### config.mk
export PLATFORM = asap7
export DESIGN_NAME = out_signature_misr
export DESIGN_NICKNAME = d
export VERILOG_FILES = /design/src/rtl/sig_pkg.sv /design/src/rtl/misr_reg.sv /design/src/rtl/out_signature_misr.sv
export SDC_FILE = /design/constraint.sdc
export NUM_CORES = 1
export LEC_CHECK = 0
export BUFFER_PORTS_ARGS = -buffer_cell BUFx2_ASAP7_75t_R
export CAP_MARGIN = 20
export CELL_PAD_IN_SITES_DETAIL_PLACEMENT = 0
export CELL_PAD_IN_SITES_GLOBAL_PLACEMENT = 1
export CORE_MARGIN = 2.5
export CORE_UTILIZATION = 25
export CORNER = BC
export DETAILED_ROUTE_END_ITERATION = 10
export PLACE_DENSITY_LB_ADDON = 0.1
export REMOVE_ABC_BUFFERS = 1
export SETUP_SLACK_MARGIN = 5.0
export SYNTH_ARGS = -nofsm -noshare
export SYNTH_HDL_FRONTEND = slang
export SYNTH_HIERARCHICAL = 1
export SYNTH_MINIMUM_KEEP_SIZE = 0
export SYNTH_SLANG_ARGS = --single-unit
### constraint.sdc
# times in ps, capacitances in fF
create_clock -name clkin -period 220 [get_ports clkin]
set_input_delay 33 -clock clkin [delete_from_list [all_inputs] [get_ports clkin]]
set_output_delay 33 -clock clkin [all_outputs]
set_load 0.5 [all_outputs]
### src/rtl/sig_pkg.sv
// Shared types and constants for the out_data signature capture stage.
// Holds the FSM state enum, the sample width and the default MISR polynomial.
package sig_pkg;

  localparam int WIDTH = 96;

  localparam logic [WIDTH-1:0] POLY_DEF =
    96'h40000000_00028000_00000001;

  typedef enum logic [1:0] {
    S_IDLE = 2'd0,
    S_RUN  = 2'd1,
    S_HOLD = 2'd2
  } state_t;

endpackage

### src/rtl/misr_reg.sv
// WIDTH-bit MISR register: load seeds it, step folds one sample in.
// Ports: clkin, rst_n, load/seed, step/data, sig (registered state).
module misr_reg #(
  parameter int              WIDTH = sig_pkg::WIDTH,
  parameter logic [WIDTH-1:0] POLY = sig_pkg::POLY_DEF
) (
  input  logic             clkin,
  input  logic             rst_n,
  input  logic             load,
  input  logic [WIDTH-1:0] seed,
  input  logic             step,
  input  logic [WIDTH-1:0] data,
  output logic [WIDTH-1:0] sig
);

  logic [WIDTH-1:0] fb;
  logic [WIDTH-1:0] nxt;

  assign fb  = sig[WIDTH-1] ? POLY : '0;
  assign nxt = {sig[WIDTH-2:0], 1'b0} ^ fb ^ data;

  always_ff @(posedge clkin or negedge rst_n) begin
    if (!rst_n) begin
      sig <= '0;
    end else if (load) begin
      sig <= seed;
    end else if (step) begin
      sig <= nxt;
    end
  end

endmodule

### src/rtl/out_signature_misr.sv
// Compacts a programmed number of out_data samples into a MISR signature,
// counts rises of out_data[0], and offers both via valid/ready.
// Ports: clkin, rst_n, start_i/len_i/seed_i, data_valid_i/data_i,
//        sig_valid_o/sig_ready_i/sig_o, rise_cnt_o, busy_o.
module out_signature_misr #(
  parameter int               WIDTH = sig_pkg::WIDTH,
  parameter int               CNT_W = 16,
  parameter logic [WIDTH-1:0] POLY  = sig_pkg::POLY_DEF
) (
  input  logic             clkin,
  input  logic             rst_n,
  input  logic             start_i,
  input  logic [CNT_W-1:0] len_i,
  input  logic [WIDTH-1:0] seed_i,
  input  logic             data_valid_i,
  input  logic [WIDTH-1:0] data_i,
  output logic             sig_valid_o,
  input  logic             sig_ready_i,
  output logic [WIDTH-1:0] sig_o,
  output logic [CNT_W-1:0] rise_cnt_o,
  output logic             busy_o
);

  import sig_pkg::*;

  state_t           state_q;
  logic [CNT_W-1:0] rem_q;
  logic [CNT_W-1:0] rise_q;
  logic             prev_q;
  logic             load;
  logic             step;
  logic             rise;

  assign load = (state_q == S_IDLE) && start_i;
  assign step = (state_q == S_RUN) && data_valid_i;
  assign rise = data_i[0] && !prev_q;

  misr_reg #(
    .WIDTH (WIDTH),
    .POLY  (POLY)
  ) u_misr (
    .clkin (clkin),
    .rst_n (rst_n),
    .load  (load),
    .seed  (seed_i),
    .step  (step),
    .data  (data_i),
    .sig   (sig_o)
  );

  always_ff @(posedge clkin or negedge rst_n) begin
    if (!rst_n) begin
      state_q <= S_IDLE;
      rem_q   <= '0;
      rise_q  <= '0;
      prev_q  <= 1'b0;
    end else begin
      unique case (state_q)
        S_IDLE: begin
          if (start_i) begin
            rem_q   <= len_i;
            rise_q  <= '0;
            prev_q  <= 1'b0;
            state_q <= (len_i == '0) ? S_HOLD : S_RUN;
          end
        end
        S_RUN: begin
          if (data_valid_i) begin
            prev_q <= data_i[0];
            rem_q  <= rem_q - CNT_W'(1);
            if (rise && (rise_q != '1)) begin
              rise_q <= rise_q + CNT_W'(1);
            end
            if (rem_q == CNT_W'(1)) begin
              state_q <= S_HOLD;
            end
          end
        end
        S_HOLD: begin
          if (sig_ready_i) begin
            state_q <= S_IDLE;
          end
        end
        default: state_q <= S_IDLE;
      endcase
    end
  end

  // Outputs depend on registers only.
  assign sig_valid_o = (state_q == S_HOLD);
  assign busy_o      = (state_q != S_IDLE);
  assign rise_cnt_o  = rise_q;

endmodule

### asap7_excerpts/config.mk
# From asap7/config.mk (excerpt)
# The design's config.mk overrides what is set with ?=.
export DONT_USE_CELLS          = *x1p*_ASAP7* *xp*_ASAP7*
export DONT_USE_CELLS          += SDF* ICG*
export IO_PLACER_H             ?= M4
export IO_PLACER_V             ?= M5
export PLACE_DENSITY ?= 0.60
export MIN_ROUTING_LAYER       ?= M2
export MIN_CLK_ROUTING_LAYER   ?= M4
export MAX_ROUTING_LAYER       ?= M7
### asap7_excerpts/tech.lef
# From asap7/lef/asap7_tech_1x_201209.lef (excerpt)
LAYER M1
  TYPE ROUTING ;
  DIRECTION VERTICAL ;
  PITCH 0.036 ;
  WIDTH 0.018 ;
END M1
LAYER M2
  TYPE ROUTING ;
  DIRECTION HORIZONTAL ;
  WIDTH 0.018 ;
  PITCH 0.045 0.036 ;
END M2
LAYER M3
  TYPE ROUTING ;
  DIRECTION VERTICAL ;
  PITCH 0.036 ;
  WIDTH 0.018 ;
END M3
LAYER M4
  TYPE ROUTING ;
  DIRECTION HORIZONTAL ;
  PITCH 0.048 ;
  WIDTH 0.024 ;
END M4
LAYER M5
  TYPE ROUTING ;
  DIRECTION VERTICAL ;
  PITCH 0.048 ;
  WIDTH 0.024 ;
END M5
LAYER M6
  TYPE ROUTING ;
  DIRECTION HORIZONTAL ;
  PITCH 0.064 ;
  WIDTH 0.032 ;
END M6
LAYER M7
  TYPE ROUTING ;
  DIRECTION VERTICAL ;
  PITCH 0.064 ;
  WIDTH 0.032 ;
  TYPE ROUTING ;
  DIRECTION VERTICAL ;
END M7
# From asap7/lef/asap7sc7p5t_28_R_1x_220121a.lef (excerpt)
SITE asap7sc7p5t
  CLASS CORE ;
  SIZE 0.054 BY 0.270 ;
END asap7sc7p5t
### asap7_excerpts/setRC.tcl
# From asap7/setRC.tcl (excerpt)
# Resistance in kohm and capacitance in fF, per um of wire. Final timing uses extracted values instead.
set_layer_rc -layer M2 -resistance 4.62311E-02 -capacitance 1.84542E-01
set_layer_rc -layer M3 -resistance 3.63251E-02 -capacitance 1.53955E-01
set_layer_rc -layer M4 -resistance 2.03083E-02 -capacitance 1.89434E-01
set_layer_rc -layer M5 -resistance 1.93005E-02 -capacitance 1.71593E-01
set_layer_rc -layer M6 -resistance 1.18619E-02 -capacitance 1.76146E-01
set_layer_rc -layer M7 -resistance 1.25311E-02 -capacitance 1.47030E-01
set_wire_rc -signal -resistance 3.23151E-02 -capacitance 1.73323E-01
set_wire_rc -clock -resistance 5.13971E-02 -capacitance 1.44549E-01
### asap7_excerpts/cells.lib
/* Excerpt of the cell library that the flow read, with its values unchanged. It holds, for a
   selection of cell families, the type with the most total area after synthesis (run 1). It also
   covers part of the worst setup path after synthesis (run 1). Some of that path's arcs have their
   delay table, with only the index points near the path's slews and loads. Of an arc's conditions,
   only those that set its delay on the path are kept. The other tables are samples, cut to their
   first index points. Units and nominal conditions, the same in each file, are given once.
   Everything else is left out. */
/* asap7/lib/NLDM/asap7sc7p5t_AO_RVT_FF_nldm_211120.lib.gz */
library (asap7sc7p5t_AO_RVT_FF_nldm_211120) {
  delay_model : table_lookup;
  capacitive_load_unit (1,ff);
  leakage_power_unit : "1pW";
  time_unit : "1ps";
  voltage_unit : "1V";
  input_threshold_pct_fall : 50;
  input_threshold_pct_rise : 50;
  nom_temperature : 0;
  nom_voltage : 0.77;
  output_threshold_pct_fall : 50;
  output_threshold_pct_rise : 50;
  slew_lower_threshold_pct_fall : 10;
  slew_lower_threshold_pct_rise : 10;
  slew_upper_threshold_pct_fall : 90;
  slew_upper_threshold_pct_rise : 90;
  operating_conditions (PVT_0P77V_0C) {
    process : 1;
    temperature : 0;
    voltage : 0.77;
  }
  lu_table_template (delay_template_7x7_x1) {
    variable_1 : input_net_transition;
    variable_2 : total_output_net_capacitance;
  }
  cell (AO32x1_ASAP7_75t_R) {
    area : 0.11664;
    pin (Y) {
      direction : output;
      function : "(A1 * A2 * A3) + (B1 * B2)";
      timing () {
        related_pin : "B1";
        timing_sense : positive_unate;
        timing_type : combinational;
        when : "(A1 * A2 * !A3 * B2)";
        cell_rise (delay_template_7x7_x1) {
          index_1 ("10, 20, 40");
          index_2 ("0.72, 1.44");
          values ( \
            "18.3232, 21.0975", \
            "20.9916, 23.7609", \
            "25.0875, 27.9222" \
          );
        }
      }
    }
    pin (A1) {
      direction : input;
      capacitance : 0.555933;
    }
    pin (A2) {
      direction : input;
      capacitance : 0.469737;
    }
    pin (A3) {
      direction : input;
      capacitance : 0.517448;
    }
    pin (B1) {
      direction : input;
      capacitance : 0.485909;
    }
    pin (B2) {
      direction : input;
      capacitance : 0.443089;
    }
  }
}
/* asap7/lib/NLDM/asap7sc7p5t_OA_RVT_FF_nldm_211120.lib.gz */
library (asap7sc7p5t_OA_RVT_FF_nldm_211120) {
  cell (OA22x2_ASAP7_75t_R) {
    area : 0.1458;
    leakage_power () {
      value : 128.565;
    }
    pin (Y) {
      direction : output;
      function : "(A1 * B1) + (A1 * B2) + (A2 * B1) + (A2 * B2)";
    }
    pin (A1) {
      direction : input;
      capacitance : 0.610814;
    }
    pin (A2) {
      direction : input;
      capacitance : 0.649591;
    }
    pin (B1) {
      direction : input;
      capacitance : 0.563203;
    }
    pin (B2) {
      direction : input;
      capacitance : 0.618206;
    }
  }
}
/* asap7/lib/NLDM/asap7sc7p5t_SIMPLE_RVT_FF_nldm_211120.lib.gz */
library (asap7sc7p5t_SIMPLE_RVT_FF_nldm_250407) {
  lu_table_template (delay_template_7x7) {
    variable_1 : input_net_transition;
    variable_2 : total_output_net_capacitance;
  }
  power_lut_template (power_template_7x7) {
    variable_1 : input_transition_time;
    variable_2 : total_output_net_capacitance;
  }
  cell (NAND3x1_ASAP7_75t_R) {
    area : 0.16038;
    pin (Y) {
      direction : output;
      function : "(!A) + (!B) + (!C)";
      timing () {
        related_pin : "B";
        timing_sense : negative_unate;
        timing_type : combinational;
        cell_rise (delay_template_7x7) {
          index_1 ("5, 10, 20, 40");
          index_2 ("1.44, 2.88, 5.76, 11.52");
          values ( \
            "11.3301, 15.2673, 22.9821, 38.251", \
            "12.8956, 16.8746, 24.6439, 39.953", \
            "16.2046, 20.2144, 28.0145, 43.3992", \
            "21.4435, 26.4983, 34.9429, 50.3349" \
          );
        }
      }
    }
    pin (A) {
      direction : input;
      capacitance : 1.42068;
    }
    pin (B) {
      direction : input;
      capacitance : 1.38196;
    }
    pin (C) {
      direction : input;
      capacitance : 1.33341;
    }
  }
  cell (OR4x2_ASAP7_75t_R) {
    area : 0.11664;
    pin (Y) {
      direction : output;
      function : "(A) + (B) + (C) + (D)";
      timing () {
        related_pin : "A";
        timing_sense : positive_unate;
        timing_type : combinational;
        cell_fall (delay_template_7x7) {
          index_1 ("5, 10");
          index_2 ("2.88, 5.76, 11.52");
          values ( \
            "31.1941, 36.4404, 45.0127", \
            "32.2239, 37.4677, 46.0599" \
          );
        }
      }
    }
    pin (A) {
      direction : input;
      capacitance : 0.656953;
    }
    pin (B) {
      direction : input;
      capacitance : 0.61397;
    }
    pin (C) {
      direction : input;
      capacitance : 0.611683;
    }
    pin (D) {
      direction : input;
      capacitance : 0.629715;
    }
  }
  cell (XNOR2x2_ASAP7_75t_R) {
    area : 0.16038;
    cell_leakage_power : 154.365;
    leakage_power () {
      value : 154.365;
    }
    pin (Y) {
      direction : output;
      function : "(A * B) + (!A * !B)";
      internal_power () {
        related_pin : "B";
        rise_power (power_template_7x7) {
          index_1 ("5, 10, 20");
          index_2 ("1.44, 2.88");
          values ( \
            "1.28126, 1.30148", \
            "1.26902, 1.28803", \
            "1.2616, 1.28099" \
          );
        }
      }
    }
    pin (A) {
      direction : input;
      capacitance : 1.08224;
    }
    pin (B) {
      direction : input;
      capacitance : 1.01434;
    }
  }
}
/* asap7/lib/NLDM/asap7sc7p5t_SEQ_RVT_FF_nldm_220123.lib */
library (asap7sc7p5t_SEQ_RVT_FF_nldm_220123) {
  lu_table_template (delay_template_7x7) {
    variable_1 : input_net_transition;
    variable_2 : total_output_net_capacitance;
  }
  power_lut_template (passive_power_template_7x1) {
    variable_1 : input_transition_time;
  }
  cell (DFFASRHQNx1_ASAP7_75t_R) {
    area : 0.37908;
    leakage_power () {
      value : 190.671;
    }
    pin (QN) {
      direction : output;
      function : "IQN";
      timing () {
        related_pin : "CLK";
        timing_sense : non_unate;
        timing_type : rising_edge;
        cell_fall (delay_template_7x7) {
          index_1 ("5, 10");
          index_2 ("1.44, 2.88, 5.76");
          values ( \
            "40.4407, 46.7566, 56.3899", \
            "41.9779, 48.2945, 57.9249" \
          );
        }
      }
    }
    pin (CLK) {
      direction : input;
      capacitance : 0.503152;
      internal_power () {
        when : "(!D * !RESETN * !SETN * !QN)";
        rise_power (passive_power_template_7x1) {
          index_1 ("5, 10");
          values ( \
            "0.3345, 0.32966" \
          );
        }
      }
    }
    pin (D) {
      direction : input;
      capacitance : 0.623429;
    }
    pin (RESETN) {
      direction : input;
      capacitance : 0.802909;
    }
    pin (SETN) {
      direction : input;
      capacitance : 1.16446;
    }
    ff (IQN,IQNN) {
      clear : "!SETN";
      clocked_on : "CLK";
      next_state : "!D";
      preset : "!RESETN";
    }
  }
}
== Use of the excerpt's cells after synthesis (run 1) ==
{| class="wikitable"
|+ Cells by type
! cell type !! count !! area of all instances (µm²)
|-
| DFFASRHQNx1 || 131 || 49.659
|-
| XNOR2x2 || 96 || 15.396
|-
| OA22x2 || 94 || 13.705
|-
| AO32x1 || 9 || 1.050
|-
| NAND3x1 || 3 || 0.481
|-
| OR4x2 || 1 || 0.117
|-
| types not in the excerpt (34) || 540 || 44.469
|-
| total || 874 || 124.878
|}

== Slew, load and delay along the worst setup path after synthesis (run 1) ==
OpenSTA, ideal clock, no wires.

* Path type: register -> register
* Launch clock arrival: 0.0 ps

{| class="wikitable"
|+ Arc by arc
! cell type !! arc !! edges !! input slew (ps) !! fanout !! load (fF) !! arc delay (ps)
|-
| DFFASRHQNx1 || CLK -> QN || rise -> fall || 0.0 || 6 || 3.81 || 48.3
|-
| OR4x1 || A -> Y || fall -> fall || 31.2 || 1 || 1.33 || 30.7
|-
| BUFx6f || A -> Y || fall -> fall || 13.4 || 9 || 6.57 || 16.4
|-
| OR4x2 || A -> Y || fall -> fall || 9.1 || 5 || 4.14 || 34.3
|-
| NAND3x1 || B -> Y || fall -> rise || 19.2 || 7 || 4.08 || 23.2
|-
| AO32x1 || B1 -> Y || rise -> rise || 35.1 || 2 || 1.12 || 25.6
|-
| AO32x2 || B1 -> Y || rise -> rise || 13.0 || 1 || 0.62 || 21.5
|}

* Arrival: 200.1 ps
* Required time: 205.2 ps
* Slack: 5.0 ps

==> results of run 1 <==
-- kinds of logic after synthesis --
kind of cell           Yosys count
buffers and inverters          183
flip-flops                     131
AND/OR/NAND/NOR                188
XOR/XNOR                        99
AO/OA/AOI/OAI                  271
other                            2
-- per-layer routing --
layer  wire length [um]  global-route usage [%]  part of all wire (%)
M6                    0                       0                     0
M7                    0                       0                     0
M3                 1990                    13.3                    43
M2                 1830                    15.9                    39
M4                  526                    4.35                    11
M5                  319                    3.26                   6.8
-- cells in the final DEF, fill, tap and decap left out, types with 4 or more instances in the layout --
| cell type | count |
|---|---|
| INVx4 | 6 |
| OA22x2 | 94 |
| AO22x1 | 6 |
| XNOR2x2 | 96 |
| BUFx6f | 17 |
| OR3x1 | 12 |
| INVx3 | 6 |
| DFFASRHQNx1 | 131 |
| BUFx16f | 16 |
| OR4x1 | 13 |
| NAND2x1 | 5 |
| OA21x2 | 6 |
| AOI21x1 | 10 |
| NOR2x1 | 8 |
| AND5x1 | 5 |
| TIEHIx1 | 131 |
| INVx1 | 124 |
| OAI22x1 | 4 |
| AND3x1 | 14 |
| BUFx3 | 39 |
| OA211x2 | 6 |
| OR2x2 | 4 |
| OAI21x1 | 8 |
| AO32x1 | 9 |
| AO21x1 | 122 |
| BUFx2 | 534 |
| AND4x1 | 17 |
| AND2x2 | 102 |
-- worst max-delay path, stage by stage, from the launching register on --
cell and delay [ps]:
DFFASRHQNx1 50, OR4x1 31, OR4x2 39, NAND3x1 26
AO32x1 28, AO32x2 22
-- power by group through the flow --
stage	combinational [W]	sequential, W	clock, W
2_1_floorplan	0.00234	0.00183	0
3_3_place_gp	0.00316	0.00185	0
3_5_place_dp	0.00315	0.00185	0
4_1_cts	0.00325	0.00184	0.00134
5_1_grt	0.00340	0.00186	0.00137
6_report	0.00322	0.00183	0.00131
-- what timing repair did --
item | CTS | global route
setup buffers | 0 | 2
endpoints found under the hold margin | 128 | 0
gates resized for setup | 0 | 10
setup endpoints to repair | 0 | 70
hold buffers | 209 | 0
-- sequential cells by signal, summed over array words and instances, names as in the netlist --
register	cells
prev_q	1
rem_q	16
rise_cnt_o	16
state_q	2
u_misr/sig	96
-- worst max-delay path by stage --
stage	start	endpoint	slack [ps]
CTS	rise_cnt_o[8]$_DFFE_PN0P_	rise_cnt_o[10]$_DFFE_PN0P_	5
detailed placement	rise_cnt_o[8]$_DFFE_PN0P_	rise_cnt_o[10]$_DFFE_PN0P_	10
finish	rise_cnt_o[8]$_DFFE_PN0P_	rise_cnt_o[10]$_DFFE_PN0P_	6
global placement	rise_cnt_o[8]$_DFFE_PN0P_	rise_cnt_o[10]$_DFFE_PN0P_	12
global route	rise_cnt_o[8]$_DFFE_PN0P_	rise_cnt_o[10]$_DFFE_PN0P_	0.2
floorplan	state_q[1]$_DFFE_PN0P_	u_misr/sig[47]$_DFFE_PN0P_	-261
-- metrics by stage --
step	total power (W)	hold WS, ps	cell area [um2]	utilization, %	TNS [ps]
finish	0.00636	4.84	183	37.1	0
global route	0.00664	0.254	183	37.1	0
CTS	0.00643	0.133	182	36.9	0
detailed placement	0.00500	37.8	160	32.4	0
global placement	0.00502	37.6	160	32.4	0
floorplan	0.00416	16.1	125	-	-24557
-- area by class of cell --
class	count	share of cell area (%)
tie	131	3.13
sequential	131	27.1
multi-input combinational	558	35.2
timing repair buffer	594	25.0
tap	164	2.61
clock inverter	11	0.486
inverter	128	3.12
clock buffer	21	3.38
==> reports/results.txt, run 1 <==
outcome -> finished, final reports clean
hold depth -> 3
DRT antenna net count -> 0
IO Pins -> 327
Post-DP HPWL -> 3.57 mm
Port Buffers -> 326
Worst Slack Setup Final -> 5.73 ps
total net switching power -> 0.00202 W
total gr overflow -> 0
GP Congestion -> 0.537
Routed WL -> 4.67 mm
post-synth top area cell -> DFFASRHQNx1
Syn Inst Count -> 874
Clk pin slew, worst setup/hold paths -> 10 ps
Pint -> 0.00435 W
first-pass GRT wire length -> 6.59 mm
fin crit period -> 214 ps
1st-pass router iterations -> 4
via count -> 11,100
worst slack, placed -> 10.0 ps
synth top area cells -> DFFASRHQNx1 (40%), XNOR2x2 (12%), OA22x2 (11%), AO21x1 (8.5%), AND2x2 (7.1%)
die footprint -> 748 um2
Async S/R FF share, synth -> 100%
Clock Sinks -> 131
Ys Warns -> 33
final antenna diode count -> 0
vias in the first global route -> 10,400
clk_skew -> 5.32 ps
Max Fclk -> 4670 MHz
post-synthesis adder-cell area fraction -> 0%
Seq/Total Area, Yosys -> 39.8%
fraction of layout cells with a size suffix above 1 -> 60.2%
DRT iter0 DRCs -> 178
worst hold path type -> in -> reg
count of cell types in the netlist -> 40
# nets final -> 1,774
maxcap violations -> 0
CTS tree -> done
Worst-Margin Slew -> 89.6 ps
Compound-Gate Fraction of Synth Area -> 24.9%
largest net degree at the start of global routing -> 41
combinational power share -> 50.6%
crit path DAT -> 261 ps
Critical Path Sink Type -> flip-flop
combinational family with the most area after synthesis -> compound AO/OA/AOI/OAI gates
Top FF cell, synth -> DFFASRHQNx1
startpoint type of the worst setup path -> flip-flop
Core Area -> 494 um2
Mapped Area -> 125 um2
Crit path required time -> 267 ps
Clock power frac -> 20.6%
max-slew violation count -> 0
Sw Share -> 31.7%
crit path kind -> reg -> reg
count leader, synth -> DFFASRHQNx1
worst r2r src -> rise_cnt_o[8]$_DFFE_PN0P_
Non-Filler Instances -> 1,738
Die W -> 27.3 um
worst vdd ir -> 10.3 mV
Synth Area per Inst -> 0.143 um2
pwr dens -> 34,800 mW/mm2
share of the synthesized area in the top cell type -> 39.8%
placed insts -> 1,493
gr usage total -> 7.44%
Starting Density -> 25.3%
root buffer cell -> BUFx8
Worst slew margin -> 72.0%
unrepaired setup endpoints after global routing -> true
Wirelength per Cell -> 2.69 um
RR Endpoint -> rise_cnt_o[10]$_DFFE_PN0P_
Multi-input gate area -> 64.3 um2
hold_sp -> len_i[1]
Final setup viols -> 0
Worst Path Max Fanout -> 7
number of remaining DRC errors -> 0
synth cell count leaders -> DFFASRHQNx1 (131), INVx1 (125), AO21x1 (122), AND2x2 (102), XNOR2x2 (96)
simple-gate area share of the yosys netlist -> 13.9%
mean number of vias per cell -> 6.41
Reg power frac -> 28.8%
R2R cell count -> 5
Area Overhead vs Synth -> 46.6%
CTS H-tree lvls -> 4
P_leak -> 106 nW
Final Hold Viols -> 0
Core Rows -> 82
crit share post-route -> 97.4%
R2R Setup Slk -> 6 ps
Fill cells -> 2,642
Max Buffers Root-to-Sink -> 2
worst skew pair latency -> 64 ps
FF+latch area -> 49.7 um2
Vert. Die Dim -> 27.3 um
number of synthesized register bits -> 131
xor/xnor cell area share of the yosys netlist -> 12.7%
Num CTS Buffers -> 17
Hold EP -> rem_q[1]$_DFFE_PN0P_
No activity file was read; power rests on OpenSTA's default activity.
==> run 2: changes to the inputs <==
--- a/config.mk
+++ b/config.mk
@@ -14,7 +14,6 @@
 export CORNER = BC
 export DETAILED_ROUTE_END_ITERATION = 10
 export PLACE_DENSITY_LB_ADDON = 0.1
-export REMOVE_ABC_BUFFERS = 1
 export SETUP_SLACK_MARGIN = 5.0
 export SYNTH_ARGS = -nofsm -noshare
 export SYNTH_HDL_FRONTEND = slang
==> run 2 against run 1 <==
Net effect: register-to-register slack about the same; critical path depth up 1; total power about the same; combinational power barely moved; critical path type unchanged.
==> reports/results.txt, run 2 (synthesis gave the netlist of run 1 again) <==
outcome -> finished, final reports clean
RR Endpoint -> u_misr/sig[63]$_DFFE_PN0P_
number of remaining DRC errors -> 0 (unchanged)
maxcap violations -> 0 (unchanged)
final antenna diode count -> 0 (unchanged)
most used cell, CP -> BUFx3
commonest non-fill, non-tap cell in the layout -> BUFx2
IO Pins -> 327 (unchanged)
1st-pass router iterations -> 4 (unchanged)
Sw Share -> 31.3% (-0.35 points)
worst r2r src -> state_q[1]$_DFFE_PN0P_
wire length on M2 -> 1.79 mm (-2.4%)
family with the most delay on the worst path -> simple AND/OR/NAND/NOR gates
final non-filler cell area -> 184 um2 (+0.49%)
worst slack, placed -> 7.29 ps (-2.72 ps)
CTS tree -> done
Placed Area -> 159 um2 (-0.40%)
Port Buffers -> 326 (unchanged)
max-slew violation count -> 0 (unchanged)
Crit path required time -> 275 ps (+9 ps)
Fill cells -> 2,643 (+0.038%)
R2R Setup Slk -> 7 ps (about the same)
Core Rows -> 82 (unchanged)
Routed WL -> 4.61 mm (-1.3%)
P_leak -> 107 nW (+1.0%)
Critical Path Sink Type -> flip-flop
crit path DAT -> 268 ps (+7 ps)
die footprint -> 748 um2 (unchanged)
commonest cells after routing, fill and taps aside -> BUFx2 (539), DFFASRHQNx1 (131), TIEHIx1 (131), INVx1 (124), AO21x1 (122)
Worst Path Max Fanout -> 58 (+51)
Post-DP HPWL -> 3.47 mm (-2.8%)
Reg power frac -> 28.7% (about the same)
fin crit period -> 213 ps (-1.37 ps)
Starting Density -> 25.3% (unchanged)
Num CTS Buffers -> 17 (unchanged)
worst skew pair latency -> 63 ps (about the same)
fraction of layout cells with a size suffix above 1 -> 60.5% (+0.28 points)
CP Cell Sequence -> BUFx3, BUFx3, AND3x4, BUFx12f, AND2x2, OA22x2
Max Buffers Root-to-Sink -> 2 (unchanged)
Final Hold Viols -> 0 (unchanged)
clk_skew -> 5.52 ps (+0.198 ps)
Die W -> 27.3 um (unchanged)
Clock power frac -> 20.5% (about the same)
unrepaired setup endpoints after global routing -> false
vias in the first global route -> 10,400 (+0.54%)
worst hold path type -> in -> async
gr usage total -> 7.30% (-0.15 points)
largest net degree at the start of global routing -> 59 (+44%)
Pint -> 0.00437 W (+0.60%)
first-pass GRT wire length -> 6.53 mm (-0.94%)
DRT antenna net count -> 0 (unchanged)
WL M3 -> 1.96 mm (-1.4%)
crit share post-route -> 96.8% (-0.62 points)
crit path kind -> reg -> reg
crit path buf inv count -> 3 (+3)
Worst-Margin Slew -> 99.5 ps (+9.90 ps)
Area Overhead vs Synth -> 47.3%
pwr dens -> 34,600 mW/mm2 (-0.40%)
CP max stage cell -> DFFASRHQNx1
startpoint type of the worst setup path -> flip-flop
max reg flops -> 96 (unchanged)
Power Total -> 0.00637 W (about the same)
Wirelength per Cell -> 2.65 um (-1.3%)
M4 wire len -> 488 um (-7.2%)
CTS H-tree lvls -> 4 (unchanged)
total gr overflow -> 0 (unchanged)
setup TNS -> 0 ps (unchanged)
Final setup viols -> 0 (unchanged)
register with the most flip-flops -> u_misr/sig
# nets final -> 1,775 (+0.056%)
Max Fclk -> 4700 MHz (+0.64%)
Clock Sinks -> 131 (unchanged)
worst vdd ir -> 8.02 mV (-22%)
Clk pin slew, worst setup/hold paths -> 10 ps (about the same)
Worst slew margin -> 68.9% (-3.1 points)
Worst Slack Setup Final -> 7.10 ps (+1.37 ps)
combinational power share -> 50.8% (+0.2 points)
Core Area -> 494 um2 (unchanged)
R2R cell count -> 6 (+1)
root buffer cell -> BUFx8
total net switching power -> 0.00200 W (-1.0%)
CP max stage delay -> 48 ps (-2 ps)
DRT iter0 DRCs -> 169 (-5.1%)
via count -> 11,000 (-1.6%)
Vert. Die Dim -> 27.3 um (unchanged)
mean number of vias per cell -> 6.30 (-1.7%)
GP Congestion -> 0.541 (+0.78%)
[run 2: worst max path at each step]
stage	endpoint	cells past startpoint	from	slack (ps)
final	u_misr/sig[63]$_DFFE_PN0P_	6	state_q[1]$_DFFE_PN0P_	7
after global placement	rise_cnt_o[10]$_DFFE_PN0P_	5	rise_cnt_o[0]$_DFFE_PN0P_	8
after floorplan	rise_cnt_o[10]$_DFFE_PN0P_	6	rise_cnt_o[0]$_DFFE_PN0P_	5
after CTS	rise_cnt_o[10]$_DFFE_PN0P_	5	rise_cnt_o[7]$_DFFE_PN0P_	5
after global routing	u_misr/sig[63]$_DFFE_PN0P_	6	state_q[1]$_DFFE_PN0P_	3
after detailed placement	rise_cnt_o[10]$_DFFE_PN0P_	5	rise_cnt_o[0]$_DFFE_PN0P_	7
[run 2: timing repair]
| item | in CTS | in global routing |
|---|---|---|
| gates resized for setup | 0 | 21 |
| pin swaps | 0 | 4 |
| cloned | 0 | 2 |
| hold buffers | 211 | 0 |
| endpoints found under the hold margin | 127 | 0 |
| setup buffers | 2 | 7 |
| endpoints found under the setup margin | 1 | 79 |
[run 2: area by class of cell]
class	count	area, um2	area share, %
multi-input cells	558	64.9	35.3
flip-flops and latches	131	49.7	27.0
repair buffers	595	46.0	25.0
clock buffers	25	6.52	3.54
inverters	128	5.79	3.15
tie cells	131	5.73	3.12
well taps	164	4.78	2.60
clock inverters	7	0.539	0.293
[run 2: metal layers]
metal / up-vias / part of all wire [%] / track usage, %
M1: 4210 / - / -
M2: 5953 / 39 / 15.4
M3: 577 / 43 / 12.9
M4: 218 / 11 / 4.15
M5: 2 / 8.0 / 3.77
M6: 0 / 0 / 0
M7: - / 0 / 0
[run 2: stage by stage]
stage                     hold slack, ps  instances  util [%]
after floorplan                     16.1       1003         -
after detailed placement            39.0       1485      32.2
after global placement              39.0       1485      32.2
after global routing               0.545       1739      37.2
after CTS                          0.484       1730      36.8
final                               4.15       1739      37.2
[run 2: worst reg2reg max path, stage delays in order, from the launching register on]
cell         delay (ps)
DFFASRHQNx1          48
BUFx3                20
BUFx3                14
AND3x4               23
BUFx12f              20
AND2x2               63
OA22x2               19
[run 2: power by group through the flow]
| stage | combinational (W) | clock [W] | sequential, W |
|---|---|---|---|
| final | 0.00324 | 0.00130 | 0.00183 |
| after global placement | 0.00315 | 0 | 0.00185 |
| after detailed placement | 0.00314 | 0 | 0.00185 |
| after global routing | 0.00341 | 0.00137 | 0.00186 |
| after CTS | 0.00324 | 0.00134 | 0.00184 |
| after floorplan | 0.00232 | 0 | 0.00182 |
==> run 3: changes to the inputs <==
--- a/config.mk
+++ b/config.mk
@@ -10,8 +10,9 @@
 export CELL_PAD_IN_SITES_DETAIL_PLACEMENT = 0
 export CELL_PAD_IN_SITES_GLOBAL_PLACEMENT = 1
 export CORE_MARGIN = 2.5
-export CORE_UTILIZATION = 25
+export CORE_UTILIZATION = 37
 export CORNER = BC
+export CTS_BUF_LIST = BUFx4_ASAP7_75t_R BUFx8_ASAP7_75t_R BUFx16f_ASAP7_75t_R
 export DETAILED_ROUTE_END_ITERATION = 10
 export PLACE_DENSITY_LB_ADDON = 0.1
 export SETUP_SLACK_MARGIN = 5.0
==> run 3 against run 2 <==
Net effect: the run now ends with setup timing unresolved; global-route usage grew 2.0 points; sequential power about the same; register-to-register slack got worse by 56 ps; via count rose by 13%; cell area increased by 8.8%; hold slack got worse by 0.44 ps; non-clock buffer count up 241; worst setup slack got worse by 56 ps; critical path type unchanged; critical endpoint is now u_misr/sig[3]$_DFFE_PN0P_; largest power group unchanged.
==> reports/results.txt, run 3 (synthesis gave the netlist of run 1 again) <==
Crit path required time -> 291 ps (+16 ps)
register with the most flip-flops -> u_misr/sig
violated checks -> setup timing
Port Buffers -> 326 (unchanged)
Vert. Die Dim -> 23.4 um (-15%)
clk_skew -> 6.25 ps (+0.733 ps)
# nets final -> 2,016 (+14%)
maxcap violations -> 0 (unchanged)
commonest cells after routing, fill and taps aside -> BUFx2 (774), DFFASRHQNx1 (131), TIEHIx1 (131), INVx1 (124), AO21x1 (122)
first-pass GRT wire length -> 6.39 mm (-2.1%)
hold depth -> 5
M4 wire len -> 490 um (+0.41%)
Critical Path Sink Type -> flip-flop
vias in the first global route -> 10,900 (+4.9%)
Final Hold Viols -> 0 (unchanged)
Max Fclk -> 3720 MHz (-21%)
fraction of layout cells with a size suffix above 1 -> 65.5% (+5.0 points)
unrepaired setup endpoints after global routing -> true
WL M3 -> 2.06 mm (+4.8%)
Core Rows -> 67 (-18%)
max reg flops -> 96 (unchanged)
fin crit period -> 269 ps (+55.6 ps)
number of remaining DRC errors -> 0 (unchanged)
largest net degree at the start of global routing -> 100 (+69%)
max-slew violation count -> 0 (unchanged)
RR Endpoint -> u_misr/sig[3]$_DFFE_PN0P_
Util after Layout -> 60.4% (+23 points)
1st-pass router iterations -> 4 (unchanged)
final antenna diode count -> 0 (unchanged)
CTS H-tree lvls -> 4 (unchanged)
R2R cell count -> 5 (-1)
pwr dens -> 32,500 mW/mm2 (-6.0%)
DRT antenna net count -> 0 (unchanged)
hold_sp -> seed_i[89]
Reg power frac -> 28.0% (-0.7 points)
Hold EP -> u_misr/sig[89]$_DFFE_PN0P_
IO Pins -> 327 (unchanged)
R2R Setup Slk -> -49 ps (-56 ps)
Starting Density -> 37.7% (+12 points)
Die W -> 23.4 um (-15%)
Worst slew margin -> 18.1% (-51 points)
startpoint type of the worst setup path -> flip-flop
Clock Sinks -> 131 (unchanged)
via count -> 12,400 (+13%)
root buffer cell -> BUFx4
worst r2r src -> state_q[0]$_DFFE_PN0P_
total gr overflow -> 0 (unchanged)
Area Overhead vs Synth -> 60.2%
outcome -> complete, but fails checks
P_leak -> 117 nW (+9.2%)
combinational power share -> 52.1% (+1.3 points)
DRT iter0 DRCs -> 281 (+66%)
gr usage total -> 9.27% (+2.0 points)
Sw Share -> 30.8% (-0.59 points)
total net switching power -> 0.00200 W (+0.31%)
Post-DP HPWL -> 3.22 mm (-7.2%)
worst vdd ir -> 10.6 mV (+32%)
Worst Path Max Fanout -> 99 (+71%)
die footprint -> 546 um2 (-27%)
Clk pin slew, worst setup/hold paths -> 11 ps (about the same)
crit share post-route -> 122% (+25 points)
worst hold path type -> in -> reg
crit path kind -> reg -> reg
Final setup viols -> 71 (+71)
GP Congestion -> 0.569 (+5.0%)
CTS tree -> done
crit path DAT -> 340 ps (+72 ps)
Worst-Margin Slew -> 262 ps (+162 ps)
Pint -> 0.00451 W (+3.1%)
Core Area -> 331 um2 (-33%)
worst skew pair latency -> 80 ps (+17 ps)
Wirelength per Cell -> 2.29 um (-14%)
commonest non-fill, non-tap cell in the layout -> BUFx2
Clock power frac -> 19.9% (-0.6 points)
hold slack -> 3.71 ps (-0.441 ps)
Num CTS Buffers -> 17 (unchanged)
Worst Slack Setup Final -> -48.5 ps (-55.6 ps)
mean number of vias per cell -> 6.34 (+0.53%)
Max Buffers Root-to-Sink -> 2 (unchanged)
wire length on M2 -> 1.61 mm (-10%)
Routed WL -> 4.46 mm (-3.3%)
[run 3: cell count changes in the layout (fill, tap and decap cells not counted), moves of 3 or more]
cell / before / now
BUFx2: 539 / 774
BUFx4: 1 / 9
BUFx6f: 8 / 18
BUFx12f: 4 / 1
INVx2: 1 / 4
INVx3: 5 / 2
[run 3: layer usage]
| layer | part of all wire (%) | GRT usage (%) | vias up |
|---|---|---|---|
| M1 | - | - | 4693 |
| M2 | 36 | 19.2 | 6626 |
| M3 | 46 | 17.0 | 829 |
| M4 | 11 | 4.41 | 207 |
| M5 | 6.9 | 5.11 | 0 |
| M6 | 0 | 0 | 0 |
| M7 | 0 | 0 | - |
[run 3: final cells by class]
type	count	area (um2)
Tie cell	131	5.73
Tap cell	134	3.91
Sequential cell	131	49.7
Timing Repair Buffer	836	63.4
Inverter	128	5.73
Multi-Input combinational cell	558	64.7
Clock buffer	28	6.65
Fill cell	1776	131
Clock inverter	4	0.262
[run 3: stage by stage]
stage | setup TNS, ps | total power (W) | worst slack [ps] | instances | cell area (um2)
2_1_floorplan | 0 | 0.00414 | 5.03 | 1003 | 131
3_3_place_gp | 0 | 0.00497 | 14.3 | 1460 | 159
3_5_place_dp | 0 | 0.00497 | 12.1 | 1460 | 159
4_1_cts | 0 | 0.00644 | 0.338 | 1795 | 188
5_1_grt | -2126 | 0.00675 | -44.6 | 1950 | 200
6_report | -2382 | 0.00651 | -48.5 | 1950 | 200
[run 3: how the worst max path moves through the flow]
stage	startpoint	to	slack [ps]
2_1_floorplan	rise_cnt_o[0]$_DFFE_PN0P_	rise_cnt_o[10]$_DFFE_PN0P_	5
3_3_place_gp	rise_cnt_o[7]$_DFFE_PN0P_	rise_cnt_o[10]$_DFFE_PN0P_	14
3_5_place_dp	rise_cnt_o[7]$_DFFE_PN0P_	rise_cnt_o[10]$_DFFE_PN0P_	12
4_1_cts	state_q[0]$_DFFE_PN0P_	sig_valid_o	0.3
5_1_grt	state_q[0]$_DFFE_PN0P_	u_misr/sig[1]$_DFFE_PN0P_	-45
6_report	state_q[0]$_DFFE_PN0P_	u_misr/sig[3]$_DFFE_PN0P_	-49
[run 3: power by group through the flow]
stage | logic, W | clock network (W) | registers [W]
after floorplan | 0.00232 | 0 | 0.00182
after global placement | 0.00313 | 0 | 0.00184
after detailed placement | 0.00313 | 0 | 0.00184
after CTS | 0.00330 | 0.00131 | 0.00182
after global routing | 0.00355 | 0.00134 | 0.00185
final | 0.00339 | 0.00129 | 0.00182
[run 3: repair_timing]
action	CTS	global route
setup buffers	3	4
endpoints found under the setup margin	2	100
gates cloned	0	1
endpoints found under the hold margin	152	87
pin swaps	0	0
gates resized for setup	0	12
hold buffers	300	150
[run 3: worst max-delay path, cell delays in order (launching register included)]
cell and delay [ps]:
DFFASRHQNx1 51, INVx2 13, AND3x2 21, BUFx24 24, AND2x2 51, OA22x2 19
